Note: the PDK is modified. The flow below ran on IHP SG13G2 with a modified .lib file, in which the cells' delays, pin capacitances and power were randomly rescaled. The results are therefore not those of the original IHP SG13G2. The other PDK files (.lef, .gds, wire RC) are unchanged.

<file path="src/rtl/ex_stage.sv">
// RV32 execute stage: ALU, zero flag, BEQ resolution and a single-entry EX/MEM output register.
// Optional operand forwarding is enabled by defining EX_FORWARD_EN.
module ex_stage #(
    parameter int unsigned XLEN = 32
) (
    input  logic            clk,
    input  logic            rst_n,
    input  logic            in_valid,
    output logic            in_ready,
    input  logic [1:0]      alu_signal,
    input  logic [XLEN-1:0] rs1_val,
    input  logic [XLEN-1:0] rs2_val,
    input  logic [XLEN-1:0] imm,
    input  logic            alu_src,
    input  logic [XLEN-1:0] pc,
    input  logic [4:0]      rd,
    input  logic            reg_write,
    input  logic            mem_read,
    input  logic            mem_write,
    input  logic            branch,
    input  logic            flush,
`ifdef EX_FORWARD_EN
    input  logic [1:0]      fwd_a_sel,
    input  logic [1:0]      fwd_b_sel,
    input  logic [XLEN-1:0] wb_data,
`endif
    input  logic            out_ready,
    output logic            out_valid,
    output logic [XLEN-1:0] alu_result,
    output logic [XLEN-1:0] store_data,
    output logic [XLEN-1:0] branch_target,
    output logic            zero,
    output logic            branch_taken,
    output logic            reg_write_q,
    output logic            mem_read_q,
    output logic            mem_write_q,
    output logic [4:0]      rd_q
);

    typedef enum logic {EMPTY, FULL} state_t;

    state_t          state_q, state_d;
    logic [XLEN-1:0] op_a, rs2_path, op_b, result;
    logic            result_zero, accept;

`ifdef EX_FORWARD_EN
    // 01 selects this stage's own registered result (EX/MEM forwarding)
    always_comb begin
        op_a = rs1_val;
        case (fwd_a_sel)
            2'b01:   op_a = alu_result;
            2'b10:   op_a = wb_data;
            default: op_a = rs1_val;
        endcase
        rs2_path = rs2_val;
        case (fwd_b_sel)
            2'b01:   rs2_path = alu_result;
            2'b10:   rs2_path = wb_data;
            default: rs2_path = rs2_val;
        endcase
    end
`else
    assign op_a     = rs1_val;
    assign rs2_path = rs2_val;
`endif

    assign op_b = alu_src ? imm : rs2_path;

    always_comb begin
        result = '0;
        case (alu_signal)
            2'b00: result = op_a + op_b;
            2'b01: result = op_a - op_b;
            2'b10: result = op_a | op_b;
            2'b11: result = op_a & op_b;
        endcase
    end

    assign result_zero = (result == '0);
    assign out_valid   = (state_q == FULL);
    assign in_ready    = !out_valid || out_ready;
    assign accept      = in_valid && in_ready && !flush;

    always_comb begin
        state_d = state_q;
        if (flush)
            state_d = EMPTY;
        else if (accept)
            state_d = FULL;
        else if (state_q == FULL && out_ready)
            state_d = EMPTY;
    end

    always_ff @(posedge clk or negedge rst_n) begin
        if (!rst_n)
            state_q <= EMPTY;
        else
            state_q <= state_d;
    end

    // Flush only clears the side-effecting flags; data fields keep stale values.
    always_ff @(posedge clk or negedge rst_n) begin
        if (!rst_n) begin
            alu_result    <= '0;
            store_data    <= '0;
            branch_target <= '0;
            zero          <= 1'b0;
            branch_taken  <= 1'b0;
            reg_write_q   <= 1'b0;
            mem_read_q    <= 1'b0;
            mem_write_q   <= 1'b0;
            rd_q          <= '0;
        end else if (accept) begin
            alu_result    <= result;
            store_data    <= rs2_path;
            branch_target <= pc + imm;
            zero          <= result_zero;
            branch_taken  <= branch && result_zero;
            reg_write_q   <= reg_write;
            mem_read_q    <= mem_read;
            mem_write_q   <= mem_write;
            rd_q          <= rd;
        end else if (flush) begin
            branch_taken  <= 1'b0;
            reg_write_q   <= 1'b0;
            mem_read_q    <= 1'b0;
            mem_write_q   <= 1'b0;
        end
    end

endmodule

</file>
<file path="config.mk">
export PLATFORM = ihp-sg13g2
export DESIGN_NAME = ex_stage
export DESIGN_NICKNAME = d
export VERILOG_FILES = /design/src/rtl/ex_stage.sv
export SDC_FILE = /design/constraint.sdc
export NUM_CORES = 1
export LEC_CHECK = 0
export BUFFER_PORTS_ARGS = -buffer_cell sg13g2_buf_2
export CAP_MARGIN = 20
export CORE_MARGIN = 20
export CORE_UTILIZATION = 45
export DETAILED_ROUTE_END_ITERATION = 16
export HOLD_SLACK_MARGIN = 0.12
export LIB_FILES = /design/modified/sg13g2_stdcell_typ_1p20V_25C.lib
export PLACE_DENSITY_LB_ADDON = 0.12
export SLEW_MARGIN = 20
export SYNTH_ARGS = -nofsm -noshare
export SYNTH_HDL_FRONTEND = slang
export SYNTH_SLANG_ARGS = --single-unit
</file>
<file path="constraint.sdc">
create_clock -name clk -period 3.2 [get_ports clk]
set_input_delay 0 -clock clk [delete_from_list [all_inputs] [get_ports clk]]
set_output_delay 0 -clock clk [all_outputs]
set_load 0.005 [all_outputs]
</file>
<file path="ihp-sg13g2_excerpts/config.mk">
# Some lines of ihp-sg13g2/config.mk
# The design's config.mk overrides what is set with ?=.
export DONT_USE_CELLS += \
sg13g2_lgcp_1 \
sg13g2_sighold \
sg13g2_slgcp_1 \
sg13g2_dfrbp_2
export IO_PLACER_V ?= Metal2
export IO_PLACER_H ?= Metal3
export CORE_MARGIN ?= 17.5
export PLACE_DENSITY ?= 0.65
export MIN_ROUTING_LAYER    ?= Metal2
export MAX_ROUTING_LAYER    ?= Metal5
</file>
<file path="ihp-sg13g2_excerpts/tech.lef">
# Some lines of ihp-sg13g2/lef/sg13g2_tech.lef
LAYER Metal1
  TYPE ROUTING ;
  DIRECTION HORIZONTAL ;
  PITCH 0.42 ;
  WIDTH 0.16 ;
END Metal1
LAYER Metal2
  TYPE ROUTING ;
  DIRECTION VERTICAL ;
  PITCH 0.48 ;
  WIDTH 0.20 ;
END Metal2
LAYER Metal3
  TYPE ROUTING ;
  DIRECTION HORIZONTAL ;
  PITCH 0.42 ;
  WIDTH 0.20 ;
END Metal3
LAYER Metal4
  TYPE ROUTING ;
  DIRECTION VERTICAL ;
  PITCH 0.48 ;
  WIDTH 0.20 ;
END Metal4
LAYER Metal5
  TYPE ROUTING ;
  DIRECTION HORIZONTAL ;
  PITCH 0.42 ;
  WIDTH 0.20 ;
END Metal5
# Some lines of ihp-sg13g2/lef/sg13g2_stdcell.lef
SITE CoreSite
  CLASS CORE ;
  SIZE 0.48 BY 3.78 ;
END CoreSite
</file>
<file path="ihp-sg13g2_excerpts/setRC.tcl">
# Some lines of ihp-sg13g2/setRC.tcl
# kohm/um and pF/um, for estimates until the routed wires are extracted.
set_layer_rc -layer Metal2 -resistance 2.53519E-03 -capacitance 1.69121E-04
set_layer_rc -layer Metal3 -resistance 1.54329E-03 -capacitance 1.82832E-04
set_layer_rc -layer Metal4 -resistance 6.31424E-04 -capacitance 1.66454E-04
set_layer_rc -layer Metal5 -resistance 6.84051E-04 -capacitance 8.57431E-05
set_wire_rc -signal -resistance 2.07259E-03 -capacitance 1.73072E-04
set_wire_rc -clock -resistance 2.48603E-03 -capacitance 1.44812E-04
</file>
<file path="ihp-sg13g2_excerpts/modified/cells.lib">
/* Modified .lib (not the original IHP SG13G2 values) */
/* An excerpt, not the whole library; the values are the modified ones that the flow read. Cells:
   for some kinds of gate, the type with the most instances after synthesis (run 1). Some cells of
   the worst setup path after synthesis (run 1) are included. Delay tables are given for some arcs
   of that path, cut to the rows and columns near its slews and loads. Where several tables fit an
   arc's edges, the slowest sets its delay; tables that set no delay on this path are left out. The
   other tables are samples, cut to their first index points. Other cells, attributes and tables are
   omitted. */
/* /design/modified/sg13g2_stdcell_typ_1p20V_25C.lib (modified) */
library (sg13g2_stdcell_typ_1p20V_25C) {
  delay_model : table_lookup;
  capacitive_load_unit (1,pf);
  leakage_power_unit : "1pW";
  time_unit : "1ns";
  voltage_unit : "1V";
  input_threshold_pct_fall : 50;
  input_threshold_pct_rise : 50;
  nom_voltage : 1.2;
  output_threshold_pct_fall : 50;
  output_threshold_pct_rise : 50;
  slew_lower_threshold_pct_fall : 20;
  slew_lower_threshold_pct_rise : 20;
  slew_upper_threshold_pct_fall : 80;
  slew_upper_threshold_pct_rise : 80;
  power_lut_template (POWER_7x7ds1) {
    variable_1 : input_transition_time;
    variable_2 : total_output_net_capacitance;
  }
  lu_table_template (TIMING_DELAY_7x7ds1) {
    variable_1 : input_net_transition;
    variable_2 : total_output_net_capacitance;
  }
  power_lut_template (passive_POWER_7x1ds1) {
    variable_1 : input_transition_time;
  }
  cell (sg13g2_a21oi_1) {
    area : 9.072;
    cell_leakage_power : 100.74;
    pin (Y) {
      direction : "output";
      function : "!((A1*A2)+B1)";
    }
    pin (A1) {
      direction : "input";
      capacitance : 0.0029235;
    }
    pin (A2) {
      direction : "input";
      capacitance : 0.00295801;
    }
    pin (B1) {
      direction : "input";
      capacitance : 0.00279194;
    }
  }
  cell (sg13g2_a221oi_1) {
    area : 14.5152;
    pin (Y) {
      direction : "output";
      function : "!((A1*A2)+(B1*B2)+C1)";
      timing () {
        related_pin : "B2";
        timing_sense : negative_unate;
        timing_type : combinational;
        when : "(A1 * !A2 * B1 * !C1)";
        cell_rise (TIMING_DELAY_7x7ds1) {
          index_1 ("0.0186, 0.0966");
          index_2 ("0.001, 0.0234");
          values ( \
            "0.0901622, 0.257796", \
            "0.114464, 0.283576" \
          );
        }
      }
    }
    pin (A1) {
      direction : "input";
      capacitance : 0.00287755;
    }
    pin (A2) {
      direction : "input";
      capacitance : 0.0029124;
    }
    pin (B1) {
      direction : "input";
      capacitance : 0.00283679;
    }
    pin (B2) {
      direction : "input";
      capacitance : 0.00292997;
    }
    pin (C1) {
      direction : "input";
      capacitance : 0.00277022;
    }
  }
  cell (sg13g2_and2_1) {
    area : 9.072;
    cell_leakage_power : 63.3006;
    pin (X) {
      direction : "output";
      function : "(A*B)";
    }
    pin (A) {
      direction : "input";
      capacitance : 0.00333075;
    }
    pin (B) {
      direction : "input";
      capacitance : 0.00332232;
    }
  }
  cell (sg13g2_and4_1) {
    area : 14.5152;
    pin (X) {
      direction : "output";
      function : "(A*B*C*D)";
      timing () {
        related_pin : "B";
        timing_sense : positive_unate;
        timing_type : combinational;
        cell_fall (TIMING_DELAY_7x7ds1) {
          index_1 ("0.0186, 0.0966");
          index_2 ("0.001, 0.0234");
          values ( \
            "0.0545313, 0.100096", \
            "0.0841595, 0.130531" \
          );
        }
      }
    }
    pin (A) {
      direction : "input";
      capacitance : 0.0031044;
    }
    pin (B) {
      direction : "input";
      capacitance : 0.00326948;
    }
    pin (C) {
      direction : "input";
      capacitance : 0.00326346;
    }
    pin (D) {
      direction : "input";
      capacitance : 0.00327389;
    }
  }
  cell (sg13g2_buf_1) {
    area : 7.2576;
    cell_leakage_power : 81.6346;
    pin (X) {
      direction : "output";
      function : "A";
    }
    pin (A) {
      direction : "input";
      capacitance : 0.0026708;
    }
  }
  cell (sg13g2_buf_2) {
    area : 9.072;
    pin (X) {
      direction : "output";
      function : "A";
      timing () {
        related_pin : "A";
        timing_sense : positive_unate;
        timing_type : combinational;
        cell_rise (TIMING_DELAY_7x7ds1) {
          index_1 ("0.0186, 0.0966, 0.174");
          index_2 ("0.001, 0.0468");
          values ( \
            "0.0403692, 0.0908654", \
            "0.067326, 0.118601", \
            "0.0847678, 0.137109" \
          );
        }
      }
    }
    pin (A) {
      direction : "input";
      capacitance : 0.00309073;
    }
  }
  cell (sg13g2_dfrbpq_1) {
    area : 48.9888;
    cell_leakage_power : 403.308;
    pin (Q) {
      direction : "output";
      function : "IQ";
      timing () {
        related_pin : "CLK";
        timing_sense : non_unate;
        timing_type : rising_edge;
        cell_rise (TIMING_DELAY_7x7ds1) {
          index_1 ("0.0186, 0.0966, 0.174");
          index_2 ("0.001, 0.0234");
          values ( \
            "0.123486, 0.175029", \
            "0.153168, 0.205165", \
            "0.173446, 0.225348" \
          );
        }
      }
    }
    pin (CLK) {
      direction : "input";
      capacitance : 0.00332362;
      internal_power () {
        rise_power (passive_POWER_7x1ds1) {
          index_1 ("0.0186, 0.0966");
          values ( \
            "0.0106049, 0.0102341" \
          );
        }
      }
    }
    pin (D) {
      direction : "input";
      capacitance : 0.00170354;
    }
    pin (RESET_B) {
      direction : "input";
      capacitance : 0.00610399;
    }
    ff (IQ,IQN) {
      clear : "RESET_B'";
      clocked_on : "CLK";
      next_state : "D";
    }
  }
  cell (sg13g2_inv_1) {
    area : 5.4432;
    cell_leakage_power : 41.5821;
    pin (Y) {
      direction : "output";
      function : "!(A)";
      timing () {
        related_pin : "A";
        timing_sense : negative_unate;
        timing_type : combinational;
        cell_rise (TIMING_DELAY_7x7ds1) {
          index_1 ("0.0186, 0.0966");
          index_2 ("0.001, 0.0234, 0.039");
          values ( \
            "0.0166574, 0.0687665, 0.103791", \
            "0.0322651, 0.103177, 0.139597" \
          );
        }
      }
    }
    pin (A) {
      direction : "input";
      capacitance : 0.00306817;
    }
  }
  cell (sg13g2_mux2_1) {
    area : 18.144;
    cell_leakage_power : 133.023;
    pin (X) {
      direction : "output";
      function : "(!S*A0)+(S*A1)";
      timing () {
        related_pin : "S";
        timing_sense : negative_unate;
        timing_type : combinational;
        when : "(A0 * !A1)";
        cell_fall (TIMING_DELAY_7x7ds1) {
          index_1 ("0.0186, 0.0966, 0.174");
          index_2 ("0.001, 0.0234");
          values ( \
            "0.11643, 0.171935", \
            "0.144473, 0.199917", \
            "0.162343, 0.217689" \
          );
        }
      }
      internal_power () {
        related_pin : "S";
        rise_power (POWER_7x7ds1) {
          index_1 ("0.0186, 0.0966, 0.174");
          index_2 ("0.001, 0.0234");
          values ( \
            "0.00726142, 0.0075659", \
            "0.00718834, 0.00747738", \
            "0.00716338, 0.00739578" \
          );
        }
      }
    }
    pin (A0) {
      direction : "input";
      capacitance : 0.00297519;
    }
    pin (A1) {
      direction : "input";
      capacitance : 0.00308653;
    }
    pin (S) {
      direction : "input";
      capacitance : 0.00540383;
    }
  }
  cell (sg13g2_nand2_1) {
    area : 7.2576;
    cell_leakage_power : 71.4961;
    pin (Y) {
      direction : "output";
      function : "!(A*B)";
    }
    pin (A) {
      direction : "input";
      capacitance : 0.00288593;
    }
    pin (B) {
      direction : "input";
      capacitance : 0.00297812;
    }
  }
  cell (sg13g2_nand4_1) {
    area : 10.8864;
    pin (Y) {
      direction : "output";
      function : "!(A*B*C*D)";
      timing () {
        related_pin : "D";
        timing_sense : negative_unate;
        timing_type : combinational;
        cell_fall (TIMING_DELAY_7x7ds1) {
          index_1 ("0.0186, 0.0966");
          index_2 ("0.001, 0.0234");
          values ( \
            "0.0788085, 0.247845", \
            "0.103354, 0.275486" \
          );
        }
      }
    }
    pin (A) {
      direction : "input";
      capacitance : 0.00287103;
    }
    pin (B) {
      direction : "input";
      capacitance : 0.00301034;
    }
    pin (C) {
      direction : "input";
      capacitance : 0.00302907;
    }
    pin (D) {
      direction : "input";
      capacitance : 0.00299934;
    }
  }
  cell (sg13g2_nor2_1) {
    area : 7.2576;
    cell_leakage_power : 41.4618;
    pin (Y) {
      direction : "output";
      function : "!(A+B)";
    }
    pin (A) {
      direction : "input";
      capacitance : 0.0040441;
    }
    pin (B) {
      direction : "input";
      capacitance : 0.00388235;
    }
  }
  cell (sg13g2_nor4_1) {
    area : 10.8864;
    pin (Y) {
      direction : "output";
      function : "!(A+B+C+D)";
      timing () {
        related_pin : "C";
        timing_sense : negative_unate;
        timing_type : combinational;
        cell_rise (TIMING_DELAY_7x7ds1) {
          index_1 ("0.0186, 0.0966, 0.174");
          index_2 ("0.001, 0.0234");
          values ( \
            "0.068342, 0.255184", \
            "0.0850962, 0.273271", \
            "0.0969829, 0.290408" \
          );
        }
      }
    }
    pin (A) {
      direction : "input";
      capacitance : 0.00397238;
    }
    pin (B) {
      direction : "input";
      capacitance : 0.00399399;
    }
    pin (C) {
      direction : "input";
      capacitance : 0.0039532;
    }
    pin (D) {
      direction : "input";
      capacitance : 0.00376734;
    }
  }
  cell (sg13g2_o21ai_1) {
    area : 9.072;
    cell_leakage_power : 58.2544;
    pin (Y) {
      direction : "output";
      function : "!((A1+A2)*B1)";
      timing () {
        related_pin : "A1";
        timing_sense : negative_unate;
        timing_type : combinational;
        cell_rise (TIMING_DELAY_7x7ds1) {
          index_1 ("0.0186, 0.0966");
          index_2 ("0.001, 0.0234");
          values ( \
            "0.062831, 0.210209", \
            "0.0896274, 0.24067" \
          );
        }
      }
      internal_power () {
        related_pin : "B1";
        rise_power (POWER_7x7ds1) {
          index_1 ("0.0186, 0.0966");
          index_2 ("0.001, 0.0234");
          values ( \
            "0.00186423, 0.00242956", \
            "0.00169541, 0.00216974" \
          );
        }
      }
    }
    pin (A1) {
      direction : "input";
      capacitance : 0.00374242;
    }
    pin (A2) {
      direction : "input";
      capacitance : 0.00370807;
    }
    pin (B1) {
      direction : "input";
      capacitance : 0.00356269;
    }
  }
  cell (sg13g2_or2_1) {
    area : 9.072;
    cell_leakage_power : 60.8944;
    pin (X) {
      direction : "output";
      function : "(A+B)";
    }
    pin (A) {
      direction : "input";
      capacitance : 0.00338219;
    }
    pin (B) {
      direction : "input";
      capacitance : 0.00314705;
    }
  }
  cell (sg13g2_or3_1) {
    area : 12.7008;
    pin (X) {
      direction : "output";
      function : "(A+B+C)";
      timing () {
        related_pin : "B";
        timing_sense : positive_unate;
        timing_type : combinational;
        cell_fall (TIMING_DELAY_7x7ds1) {
          index_1 ("0.0186, 0.0966");
          index_2 ("0.001, 0.0234, 0.039");
          values ( \
            "0.0960803, 0.15232, 0.1807", \
            "0.117204, 0.173645, 0.202331" \
          );
        }
      }
    }
    pin (A) {
      direction : "input";
      capacitance : 0.0035541;
    }
    pin (B) {
      direction : "input";
      capacitance : 0.00346285;
    }
    pin (C) {
      direction : "input";
      capacitance : 0.00329222;
    }
  }
  cell (sg13g2_xnor2_1) {
    area : 14.5152;
    cell_leakage_power : 124.651;
    pin (Y) {
      direction : "output";
      function : "!(A^B)";
    }
    pin (A) {
      direction : "input";
      capacitance : 0.00809538;
    }
    pin (B) {
      direction : "input";
      capacitance : 0.00732717;
    }
  }
  cell (sg13g2_xor2_1) {
    area : 14.5152;
    pin (X) {
      direction : "output";
      function : "(A^B)";
      timing () {
        related_pin : "B";
        timing_sense : positive_unate;
        timing_type : combinational;
        when : "!A";
        cell_rise (TIMING_DELAY_7x7ds1) {
          index_1 ("0.0186, 0.0966, 0.174");
          index_2 ("0.001, 0.0234");
          values ( \
            "0.06363, 0.172845", \
            "0.0902496, 0.201311", \
            "0.108348, 0.219473" \
          );
        }
      }
    }
    pin (A) {
      direction : "input";
      capacitance : 0.00827319;
    }
    pin (B) {
      direction : "input";
      capacitance : 0.00739528;
    }
  }
}
</file>
(results with the modified .lib)
# After elaboration in Yosys (flattened, before gate mapping)
# Index checks and enable logic that the tools add are counted.
totals:
  out_inout_bits: 108
  reg_bits: 107
op_classes:
  mux: 10
  add_sub_neg: 3
  reduce_logical: 11
  bitwise_logic: 2
  n_eq_ne: 3
op_table:
  columns: ["operator", "n"]
  rows:
  - ["32-bit one-hot mux with 4 select lines", 1]
  - ["32-bit adder", 2]
  - ["32-bit AND", 1]
  - ["32-bit zero test", 1]
  - ["32-bit two-way mux", 1]
  - ["32-bit OR", 1]
  - ["32-bit subtractor", 1]
  - ["1-bit two-way mux", 8]
  - ["2-bit equality test (second input constant)", 2]
  - ["1-bit logical AND", 4]
  - ["3-bit nonzero test", 1]
  - ["2-bit by 1-bit equality test with 1-bit output (second input constant)", 1]
  - ["1-bit zero test", 2]
  - ["2-bit zero test", 1]
  - ["2-bit nonzero test", 1]
  - ["1-bit logical OR", 1]

# Depth between registers and ports, before layout
# Gate-level depths: netlist (run 1).
depth:
  word_depth: 6
  ltp_mapped: 27
  depth_no_buf: 19

# Worst setup path before layout (run 1)
# Ideal clock, no wire load.
synth_path:
  path_kind: "input to register"
  from: "input alu_src"
  to: "register branch_taken"
  t_required_ps: 3109
  slack_ps: 618
  setup_ps: 91
  cell_stages: 26
  arrival_ps: 2491
  cell_sequence: "buf_8 > mux2_1 > buf_1 > and4_1 > a221oi_1 > buf_1 > a21oi_1 > or3_1 > buf_1 > a221oi_1 > buf_2 > a21o_1 > buf_4 > a21o_1 > a21oi_1 > buf_1 > nand2_1 > a21o_1 > xor2_1 > mux2_1 > a221oi_1 > nand4_1 > nor4_1 > and4_1 > and4_1 > a21o_1"
synth_between:
  elab_chain_len: 6
synth_rtl:
  columns: ["item", "line_no", "source"]
  rows:
  - ["start, declared", "14", "input logic alu_src,"]
  - ["32-bit two-way mux (*)", "67", "assign op_b = alu_src ? imm : rs2_path;"]
  - ["32-bit subtractor (tied with other cells)", "73", "2'b01: result = op_a - op_b;"]
  - ["32-bit one-hot mux with 4 select lines (*)", "71", "case (alu_signal)"]
  - ["32-bit zero test (*)", "79", "assign result_zero = (result == '0);"]
  - ["1-bit logical AND (*)", "118", "branch_taken <= branch && result_zero;"]
  - ["1-bit two-way mux (*)", "113", "end else if (accept) begin"]
  - ["end signal, assigned", "118", null]
  - ["end, declared", "33", "output logic branch_taken,"]
# Mark *: on every way between the ends. The rest lies on a longest branch, timed or not.
# A chain may end at the register's enable or synchronous reset.

# Worst setup path after layout (run 1)
layout_path:
  from: "input rs2_val[2]"
  to: "register branch_taken"
layout_between:
  elab_chain_len: 6
layout_rtl:
  columns: ["item", "line_no", "source"]
  rows:
  - ["start, declared", "12", "input logic [XLEN-1:0] rs2_val,"]
  - ["32-bit two-way mux (*)", "67", null]
  - ["32-bit subtractor (tied with other cells)", "73", null]
  - ["32-bit one-hot mux with 4 select lines (*)", "71", null]
  - ["32-bit zero test (*)", "79", null]
  - ["1-bit logical AND (*)", "118", null]
  - ["1-bit two-way mux (*)", "113", null]
# Marks and branches as above.

# The excerpt's cells in the synthesized netlist (run 1)
synth_cells_by_type:
  columns: ["lib_cell", "n", "total_area_um2"]
  rows:
  - ["nand2_1", 178, 1291.9]
  - ["o21ai_1", 174, 1578.5]
  - ["buf_1", 159, 1154.0]
  - ["nor2_1", 147, 1066.9]
  - ["dfrbpq_1", 107, 5241.8]
  - ["a21oi_1", 102, 925.3]
  - ["mux2_1", 100, 1814.4]
  - ["xnor2_1", 95, 1378.9]
  - ["inv_1", 58, 315.7]
  - ["a221oi_1", 47, 682.2]
  - ["and2_1", 43, 390.1]
  - ["xor2_1", 35, 508.0]
  - ["or2_1", 31, 281.2]
  - ["nand4_1", 23, 250.4]
  - ["buf_2", 18, 163.3]
  - ["and4_1", 14, 203.2]
  - ["or3_1", 10, 127.0]
  - ["nor4_1", 10, 108.9]
  - ["types not in the excerpt (18)", 285, 3188.5]
  - ["all cells", 1636, 20670.2]

# Cell delays on the worst setup path before layout (run 1)
# Ideal clock, no wire load.
synth_path_start:
  path_kind: "input to register"
  port_arrival_ns: 0.0000
synth_arcs:
  columns: ["lib_cell", "arc", "edge_in_out", "input_transition_ns", "fanout", "load_pF", "arc_delay_ns", "t_out_ns"]
  rows:
  - ["buf_8", "A to X", "rise to rise", 0.0000, 5, 0.0423, 0.0453, 0.0453]
  - ["mux2_1", "S to X", "rise to fall", 0.0242, 1, 0.0026, 0.1225, 0.1678]
  - ["buf_1", "A to X", "fall to fall", 0.0288, 7, 0.0216, 0.0777, 0.2455]
  - ["and4_1", "B to X", "fall to fall", 0.0538, 1, 0.0029, 0.0717, 0.3173]
  - ["a221oi_1", "B2 to Y", "fall to rise", 0.0194, 1, 0.0027, 0.1032, 0.4204]
  - ["buf_1", "A to X", "rise to rise", 0.0871, 5, 0.0211, 0.0996, 0.5200]
  - ["a21oi_1", "A1 to Y", "rise to fall", 0.0685, 2, 0.0075, 0.0739, 0.5939]
  - ["or3_1", "B to X", "fall to fall", 0.0591, 1, 0.0026, 0.1112, 0.7051]
  - ["buf_1", "A to X", "fall to fall", 0.0250, 4, 0.0124, 0.0602, 0.7653]
  - ["a221oi_1", "A1 to Y", "fall to rise", 0.0345, 1, 0.0031, 0.1107, 0.8760]
  - ["buf_2", "A to X", "rise to rise", 0.0924, 6, 0.0218, 0.0891, 0.9651]
  - ["a21o_1", "A2 to X", "rise to rise", 0.0414, 1, 0.0046, 0.0887, 1.0538]
  - ["[2 not listed]", null, null, null, null, null, null, null]
  - ["a21oi_1", "A1 to Y", "rise to fall", 0.0515, 1, 0.0026, 0.0496, 1.2681]
  - ["buf_1", "A to X", "fall to fall", 0.0370, 6, 0.0284, 0.0916, 1.3597]
  - ["nand2_1", "B to Y", "fall to rise", 0.0683, 1, 0.0028, 0.0464, 1.4060]
  - ["a21o_1", "A2 to X", "rise to rise", 0.0343, 2, 0.0105, 0.1020, 1.5080]
  - ["xor2_1", "B to X", "rise to rise", 0.0493, 2, 0.0128, 0.1321, 1.6401]
  - ["mux2_1", "S to X", "rise to fall", 0.1176, 2, 0.0057, 0.1610, 1.8011]
  - ["a221oi_1", "A2 to Y", "fall to rise", 0.0367, 1, 0.0031, 0.1214, 1.9225]
  - ["nand4_1", "D to Y", "rise to fall", 0.0918, 1, 0.0039, 0.1244, 2.0469]
  - ["nor4_1", "C to Y", "fall to rise", 0.0878, 1, 0.0033, 0.1027, 2.1496]
  - ["and4_1", "C to X", "rise to rise", 0.0862, 1, 0.0033, 0.1335, 2.2831]
  - ["and4_1", "D to X", "rise to rise", 0.0331, 2, 0.0054, 0.1273, 2.4103]
  - ["a21o_1", "A2 to X", "rise to rise", 0.0392, 1, 0.0017, 0.0803, 2.4907]
synth_capture:
  arrival_ns: 2.4907
  t_required_ns: 3.1087
  slack_ns: 0.6180

(results with the modified .lib)
==> reports/metrics.csv, run 1 <==
metric,value,unit
outcome,"finished, violations left",
violations in the final reports,fanout limit,
"Net Count, Synth",1781,
Critical Path Stages,25,
max incr delay on CP,260,ps
DP Area,0.0222,mm²
R2R depth,16,
largest net degree at the start of global routing,17,
die area,0.0647,mm²
Via density,6.18,
crit share post-route,97.6,%
Buffers on Ports,252,
ratio of cells with drive above 1 in the final layout,14.8,%
Crit Reg-Reg Endpoint,branch_taken,
most used routing layer,Metal2,
initial DRC count,564,
"Hold Violations, Final",0,
distinct cell type count after synthesis,36,
clock sinks,107,
RSZ-0062 raised after global routing,true,
crit path to,branch_taken,
vias in the first global route,12300,
mux share of post-synthesis cell area,8.78,%
Chip Width,254,µm
GRT Metal4 Usage,0.187,%
Leakage,883,nW
antenna-violating nets left,0,
CTS max path bufs,2,
Least-Margin Pin Slew,308,ps
R2R Path Start,out_valid,
post-synthesis xor/xnor area fraction,9.13,%
CP Max Fanout,8,
Worst Setup SP,rs2_val[2],
Final min period,3120,ps
n_diodes,0,
Compound-Gate Fraction of Synth Area,20.3,%
Clock Root Buffer,buf_8,
Hold Path Class,in2reg,
Die Height,254,µm
GR Util All Layers,11.0,%
drt drc,0,
Peak VDD IR,4.18,mV
drt total wl,56000,µm
most frequent cells in the layout,"buf_2, nand2_1, o21ai_1, dlygate4sd3_1, nor2_1",
critical path class,in2reg,
cell count after synthesis,1636,
f_max,320,MHz
WL/cell,27.6,µm
Synth-to-Final Area Change,25.0,%
first-pass GRT wire length,83500,µm
H-tree Lvls,4,
Critical Path AT,3280,ps
CTS buffer count,17,
element type at the critical path end,flip-flop,
Crit-path slowest cell,dlygate4sd3_1,
clock slew at reported path FFs,20,ps
register bit total from synthesis,107,
Most used DFF post-synth,dfrbpq_1,
largest family of logic cells by synthesized area,simple AND/OR/NAND/NOR gates,
GR Metal2 Demand/Resource,25.4,%
Max Slew Vio Count,0,
"most common cell after layout, fill and taps aside",buf_2,
setup violators final,0,
CTS tree,built,
Ys Warns,1,
vias,12500,
Reg area,0.00524,mm²
row count,55,
Worst Setup Start Kind,input pin,
RD Place Congestion,0.559,
worst-skew pair later-pin latency,240,ps
hold path startpoint,rs1_val[27],
Placeable Area,0.0445,mm²
max cap viols,0,
worst reg2reg setup slack,840,ps
Well Taps,0,
pwr/cell area,190,mW/mm²
antenna violations before repair,0,
Initial Util,46.4,%
max-fanout violation count,1,
Fillers,2510,
"Cell Area, Synth",0.0207,mm²
Setup Skew,23.8,ps
Post-DP HPWL,44100,µm
syn avg cell area,12.6,µm²
grt total ovfl,0,
Final nets,2166,
GR Layer Usage Metal3,18.9,%
Simple-Gate Fraction of Synth Area,26.5,%
Rel. slew slack,87.7,%
first drt pass iteration count,5,
"Req. time, crit path",3350,ps
design area,0.0258,mm²
critical path's top delay family,compound AO/OA/AOI/OAI gates,
fin worst setup slack,75.3,ps
"worst slack, placed",55.1,ps
multi-input logic area,0.0134,mm²
Buf/Inv on CP,6,
sequential fraction of the synthesis area,25.4,%
I/O pin total,253,
==> worst min path at each step <==
stage | end | slack (ps) | cells past startpoint
6_report | alu_result[27] | 160 | 5
3_3_place_gp | reg_write_q | 120 | 2
2_1_floorplan | alu_result[0] | 80 | 0
5_1_grt | alu_result[27] | 120 | 5
3_5_place_dp | reg_write_q | 120 | 2
4_1_cts | alu_result[4] | 120 | 5
==> routing by layer <==
| layer | part of all wire [%] | wire length, µm |
|---|---|---|
| Metal5 | 0.11 | 62 |
| Metal4 | 3.0 | 1690 |
| Metal3 | 47 | 26500 |
| Metal2 | 49 | 27700 |
==> through the flow <==
step	hold WS, ps	TNS (ps)	utilization [%]	cells	power (mW)
after global routing	120	-77.7	58.1	2024	5.16
after CTS	122	0	57.1	1989	4.90
after detailed placement	121	0	49.8	1817	3.61
final	160	0	58.1	2024	4.90
after floorplan	76.6	0	-	1636	3.13
after global placement	117	0	49.8	1817	3.59
==> sequential cells by signal, indices dropped and copies added, names as in the netlist <==
register       flops
alu_result        32
branch_taken       1
branch_target     32
mem_read_q         1
mem_write_q        1
out_valid          1
rd_q               5
reg_write_q        1
store_data        32
zero               1
==> report_power, final <==
group	total, mW	switching (mW)	internal, mW
combinational	1.62	0.869	0.754
clock	1.11	0.488	0.622
sequential	2.17	0.103	2.06
==> cell usage after synthesis (47+ instances only) <==
| library cell | n | area [µm²] |
|---|---|---|
| nand2_1 | 178 | 1290 |
| a221oi_1 | 47 | 682 |
| nand3_1 | 52 | 472 |
| mux2_1 | 100 | 1810 |
| a21oi_1 | 102 | 925 |
| nor3_1 | 56 | 508 |
| inv_1 | 58 | 316 |
| dfrbpq_1 | 107 | 5240 |
| o21ai_1 | 174 | 1580 |
| buf_1 | 159 | 1150 |
| xnor2_1 | 95 | 1380 |
| nor2_1 | 147 | 1070 |
==> final cells by class <==
class                   instances  share of cell area, %
clock buffers                  22                   3.08
inverters                      58                   1.22
multi-input cells            1270                   51.8
flip-flops and latches        107                   20.3
repair buffers                567                   23.6
==> logic make-up (layout without fill, tap and decap cells) <==
group,Yosys count,after routing
simple gates,634,634
compound gates,406,406
buf+inv,259,647
xor+xnor,130,130
flops,107,107
mux,100,100
==> what timing repair did <==
action / CTS / global route
resized for setup: 0 / 3
endpoints found under the hold margin: 94 / 18
endpoints found under the setup margin: 0 / 2
setup buffers: 0 / 17
hold buffers: 150 / 18
==> worst min-delay path, stage by stage <==
cell and delay, ps:
buf_2 80, nor2_1 50, o21ai_1 80, o21ai_1 60
o21ai_1 80
Power figures use the tool's default switching activity.
==> run 2, diff against run 1 <==
--- a/config.mk
+++ b/config.mk
@@ -7,8 +7,10 @@
 export LEC_CHECK = 0
 export BUFFER_PORTS_ARGS = -buffer_cell sg13g2_buf_2
 export CAP_MARGIN = 20
+export CELL_PAD_IN_SITES_DETAIL_PLACEMENT = 0
+export CELL_PAD_IN_SITES_GLOBAL_PLACEMENT = 2
 export CORE_MARGIN = 20
-export CORE_UTILIZATION = 45
+export CORE_UTILIZATION = 35
 export DETAILED_ROUTE_END_ITERATION = 16
 export HOLD_SLACK_MARGIN = 0.12
 export LIB_FILES = /design/modified/sg13g2_stdcell_typ_1p20V_25C.lib
(results with the modified .lib)
==> reports/metrics.csv, run 2 (synthesized netlist as in run 1, its figures left out) <==
metric,value,unit
outcome,"finished, violations left",
violations in the final reports,fanout limit,
Placeable Area,0.0577,mm²
R2R depth,15,
setup violators final,0,
Max Slew Vio Count,0,
largest net degree at the start of global routing,17,
first drt pass iteration count,4,
Synth-to-Final Area Change,23.5,%
clock sinks,107,
pwr/cell area,194,mW/mm²
grt total ovfl,0,
Buffers on Ports,252,
initial DRC count,560,
Peak VDD IR,4.10,mV
crit share post-route,94.1,%
Final min period,3010,ps
Hold Path Class,in2reg,
antenna violations before repair,0,
max-fanout violation count,1,
final core occ,44.2,%
f_max,332,MHz
biggest registers after layout,"alu_result x32, branch_target x32, store_data x32",
Setup TNS,0,ps
CP Max Fanout,7,
critical path class,in2reg,
drt drc,0,
vias in the first global route,13000,
"most common cell after layout, fill and taps aside",buf_2,
vias,12300,
RSZ-0062 raised after global routing,false,
n_diodes,0,
Critical Path AT,3150,ps
GR Util All Layers,9.98,%
worst-skew pair later-pin latency,230,ps
"worst slack, placed",21.2,ps
Least-Margin Pin Slew,295,ps
Well Taps,0,
WL/cell,30.9,µm
Rel. slew slack,88.2,%
Hold Crit Depth,5,
Final nets,2145,
most frequent cells in the layout,"buf_2, nand2_1, o21ai_1, nor2_1, dlygate4sd3_1",
antenna-violating nets left,0,
H-tree Lvls,4,
Leakage,1410,nW
ratio of cells with drive above 1 in the final layout,14.9,%
"Req. time, crit path",3340,ps
drt total wl,61900,µm
Initial Util,35.8,%
CTS max path bufs,2,
Die Height,283,µm
CTS tree,built,
row count,63,
max cap viols,0,
Inst Count DP,1827,
Setup Skew,5.29,ps
fin worst setup slack,189,ps
Post-DP HPWL,50400,µm
RD Place Congestion,0.575,
CTS buffer count,17,
element type at the critical path end,flip-flop,
die area,0.0801,mm²
I/O pin total,253,
Chip Width,283,µm
clock slew at reported path FFs,20,ps
"Hold Violations, Final",0,
Fin Hold WS,146,ps
Clock Root Buffer,buf_8,
first-pass GRT wire length,91900,µm
Worst Setup Start Kind,input pin,
final std cells w/o fill,2003,
Via density,6.14,
-- run 2: critical path, stage by stage --
cell and delay (ps):
dlygate4sd3_1 270, buf_2 70, mux2_1 180, and4_1 100
a221oi_1 140, buf_1 110, nor2_1 60, or3_1 140
a221oi_1 140, buf_2 90, a21o_1 140, a21o_1 140
a21oi_1 100, nand2_1 50, a21o_1 110, xor2_1 140
mux2_1 170, a221oi_1 190, nand4_1 220, nor4_1 160
and4_1 150, and4_1 160, a21o_1 100
-- run 2: repair_timing --
action                                 in CTS  in global routing
setup endpoints to repair                   0                  2
endpoints found under the hold margin      90                  0
setup buffers                               0                  8
hold buffers                              146                  0
gates resized for setup                     0                  3
-- run 2: path summary, 6_finish.rpt --
path                       slack, ps         startpoint                end
max reg2reg                      890          out_valid       branch_taken
min reg2reg                      230  branch_target[30]  branch_target[30]
min in group asynchronous        190              rst_n  branch_target[25]
max in group asynchronous       2190              rst_n      alu_result[3]
max                              190         rs2_val[0]       branch_taken
min                              150      alu_signal[1]      alu_result[1]
-- run 2: layer usage --
| metal | up-vias | global-route usage, % | wire, µm |
|---|---|---|---|
| Metal1 | 6389 | - | - |
| Metal3 | 171 | 18.8 | 31800 |
| Metal5 | - | 0.0385 | 85 |
| Metal4 | 6 | 0.0482 | 1130 |
| Metal2 | 5723 | 21.2 | 28900 |
-- run 2: metrics by stage --
step                cell area (µm²)  total power [mW]
floorplan                     20700              3.13
global placement              22300              3.65
detailed placement            22300              3.65
CTS                           25400              4.97
global route                  25500              5.22
finish                        25500              4.95
-- run 2: cell type report --
| class | count | area [µm²] |
|---|---|---|
| Sequential cell | 107 | 5240 |
| Fill cell | 3614 | 32200 |
| Timing Repair Buffer | 546 | 5780 |
| Multi-Input combinational cell | 1270 | 13400 |
| Clock buffer | 22 | 795 |
| Inverter | 58 | 316 |
-- run 2: where the power goes --
part           internal [mW]  switching (mW)  total, mW
Clock                  0.622           0.522       1.15
Sequential              2.06          0.0942       2.16
Combinational          0.746           0.903       1.65
==> run 3, diff against run 2 <==
--- a/config.mk
+++ b/config.mk
@@ -9,9 +9,11 @@
 export CAP_MARGIN = 20
 export CELL_PAD_IN_SITES_DETAIL_PLACEMENT = 0
 export CELL_PAD_IN_SITES_GLOBAL_PLACEMENT = 2
+export CORE_ASPECT_RATIO = 0.8
 export CORE_MARGIN = 20
-export CORE_UTILIZATION = 35
+export CORE_UTILIZATION = 25
 export DETAILED_ROUTE_END_ITERATION = 16
+export GPL_ROUTABILITY_DRIVEN = 0
 export HOLD_SLACK_MARGIN = 0.12
 export LIB_FILES = /design/modified/sg13g2_stdcell_typ_1p20V_25C.lib
 export PLACE_DENSITY_LB_ADDON = 0.12
(results with the modified .lib)
==> reports/metrics.csv, run 3 (synthesized netlist as in run 1, its figures left out) <==
metric,value,unit
"Req. time, crit path",3280,ps
"Hold Violations, Final",0,
Internal,3.43,mW
Worst Hold End,branch_target[25],
Rel. slew slack,86.7,%
Least-Margin Pin Slew,333,ps
WL/cell,32.6,µm
Leakage,2330,nW
R2R Path Start,out_valid,
grt total ovfl,0,
multi-input logic area,0.0134,mm²
clock sinks,107,
Synth-to-Final Area Change,23.9,%
Hold Crit Depth,4,
Final nets,2179,
Net Switching,1.53,mW
Peak VDD IR,13.7,mV
f_max,325,MHz
Buf/Inv on CP,13,
Hold Path Class,in2reg,
Chip Width,361,µm
Worst Setup SP,rs2_val[7],
critical path's top delay family,buffers and inverters,
Critical Path AT,3160,ps
combinational group share of total power,32.8,%
Reg area,0.00524,mm²
drt drc,0,
switching portion of total power,30.8,%
overall power,4.97,mW
drt total wl,66300,µm
GR Util All Layers,7.90,%
Die Height,297,µm
R2R depth,16,
CTS buffer count,17,
most frequent cells in the layout,"buf_2, buf_1, nand2_1, o21ai_1, nor2_1",
Clock Power Share,23.6,%
n_diodes,0,
outcome,"finished, violations left",
critical path class,in2reg,
initial DRC count,545,
ratio of cells with drive above 1 in the final layout,16.0,%
Initial Util,25.4,%
Post-DP HPWL,55200,µm
max incr delay on CP,260,ps
Clock Root Buffer,buf_16,
Crit path top cell by count,buf_1,
CP Max Fanout,8,
worst reg2reg setup slack,810,ps
CTS max path bufs,2,
element type at the critical path end,flip-flop,
final core occ,31.5,%
max cap viols,0,
Placeable Area,0.0813,mm²
crit share post-route,96.0,%
worst-skew pair later-pin latency,170,ps
antenna-violating nets left,0,
"most common cell after layout, fill and taps aside",buf_2,
Well Taps,0,
Crit-path slowest cell,dlygate4sd3_1,
Buffers on Ports,252,
final std cells w/o fill,2037,
first drt pass iteration count,4,
pwr/cell area,194,mW/mm²
Reg power frac,43.5,%
antenna violations before repair,0,
die area,0.107,mm²
Final min period,3070,ps
setup violators final,0,
row count,67,
hold path startpoint,imm[25],
H-tree Lvls,4,
Worst Setup Start Kind,input pin,
max-fanout violation count,1,
vias,12300,
biggest registers after layout,"alu_result x32, branch_target x32, store_data x32",
first-pass GRT wire length,95900,µm
CTS tree,built,
Crit Reg-Reg Endpoint,branch_taken,
Fillers,5627,
Via density,6.03,
violations in the final reports,fanout limit,
largest net degree at the start of global routing,17,
I/O pin total,253,
Max Slew Vio Count,0,
clock slew at reported path FFs,30,ps
Inst Count DP,1853,
vias in the first global route,12800,
Setup Skew,6.98,ps
run 3: what timing repair did:
item / CTS / global route
setup buffers: 0 / 43
hold endpoints to repair: 82 / 0
hold buffers: 119 / 0
setup endpoints to repair: 0 / 3
gates resized for setup: 0 / 16
run 3: area by class of cell:
type | instances | share of cell area [%]
Clock buffer | 22 | 3.19
Inverter | 58 | 1.24
Multi-Input combinational cell | 1270 | 52.4
Sequential cell | 107 | 20.5
Timing Repair Buffer | 580 | 22.7
run 3: per-stage QoR:
step	setup TNS [ps]	hold slack, ps	setup WS [ps]	instance area, µm²
after global routing	-30.0	142	-30.0	25600
after CTS	0	121	20.9	25200
after detailed placement	0	123	74.4	22500
after floorplan	0	76.6	618	20700
after global placement	0	122	119	22500
final	0	135	127	25600
run 3: tightest hold or removal path, stage by stage:
cell and delay [ps]:
buf_2 80, xnor2_1 80, xnor2_1 70, o21ai_1 40
run 3: power by group through the flow:
stage	registers (mW)	logic (mW)	clock network, mW
floorplan	2.15	0.974	0
global placement	2.17	1.53	0
detailed placement	2.17	1.52	0
CTS	2.17	1.62	1.20
global route	2.18	1.82	1.25
finish	2.16	1.63	1.17
run 3: how the worst max path moves through the flow:
stage              endpoint  slack (ps)  cells after the start
2_1_floorplan  branch_taken         620                     26
6_report       branch_taken         130                     29
3_3_place_gp   branch_taken         120                     23
3_5_place_dp   branch_taken          70                     22
5_1_grt        branch_taken         -30                     27
4_1_cts        branch_taken          20                     24
run 3: per-layer routing:
metal	routed length (µm)	global-route usage, %	share of wire (%)
Metal2	32100	17.0	48
Metal3	33400	14.7	50
Metal5	5	0	0.0075
Metal4	776	0.0472	1.2
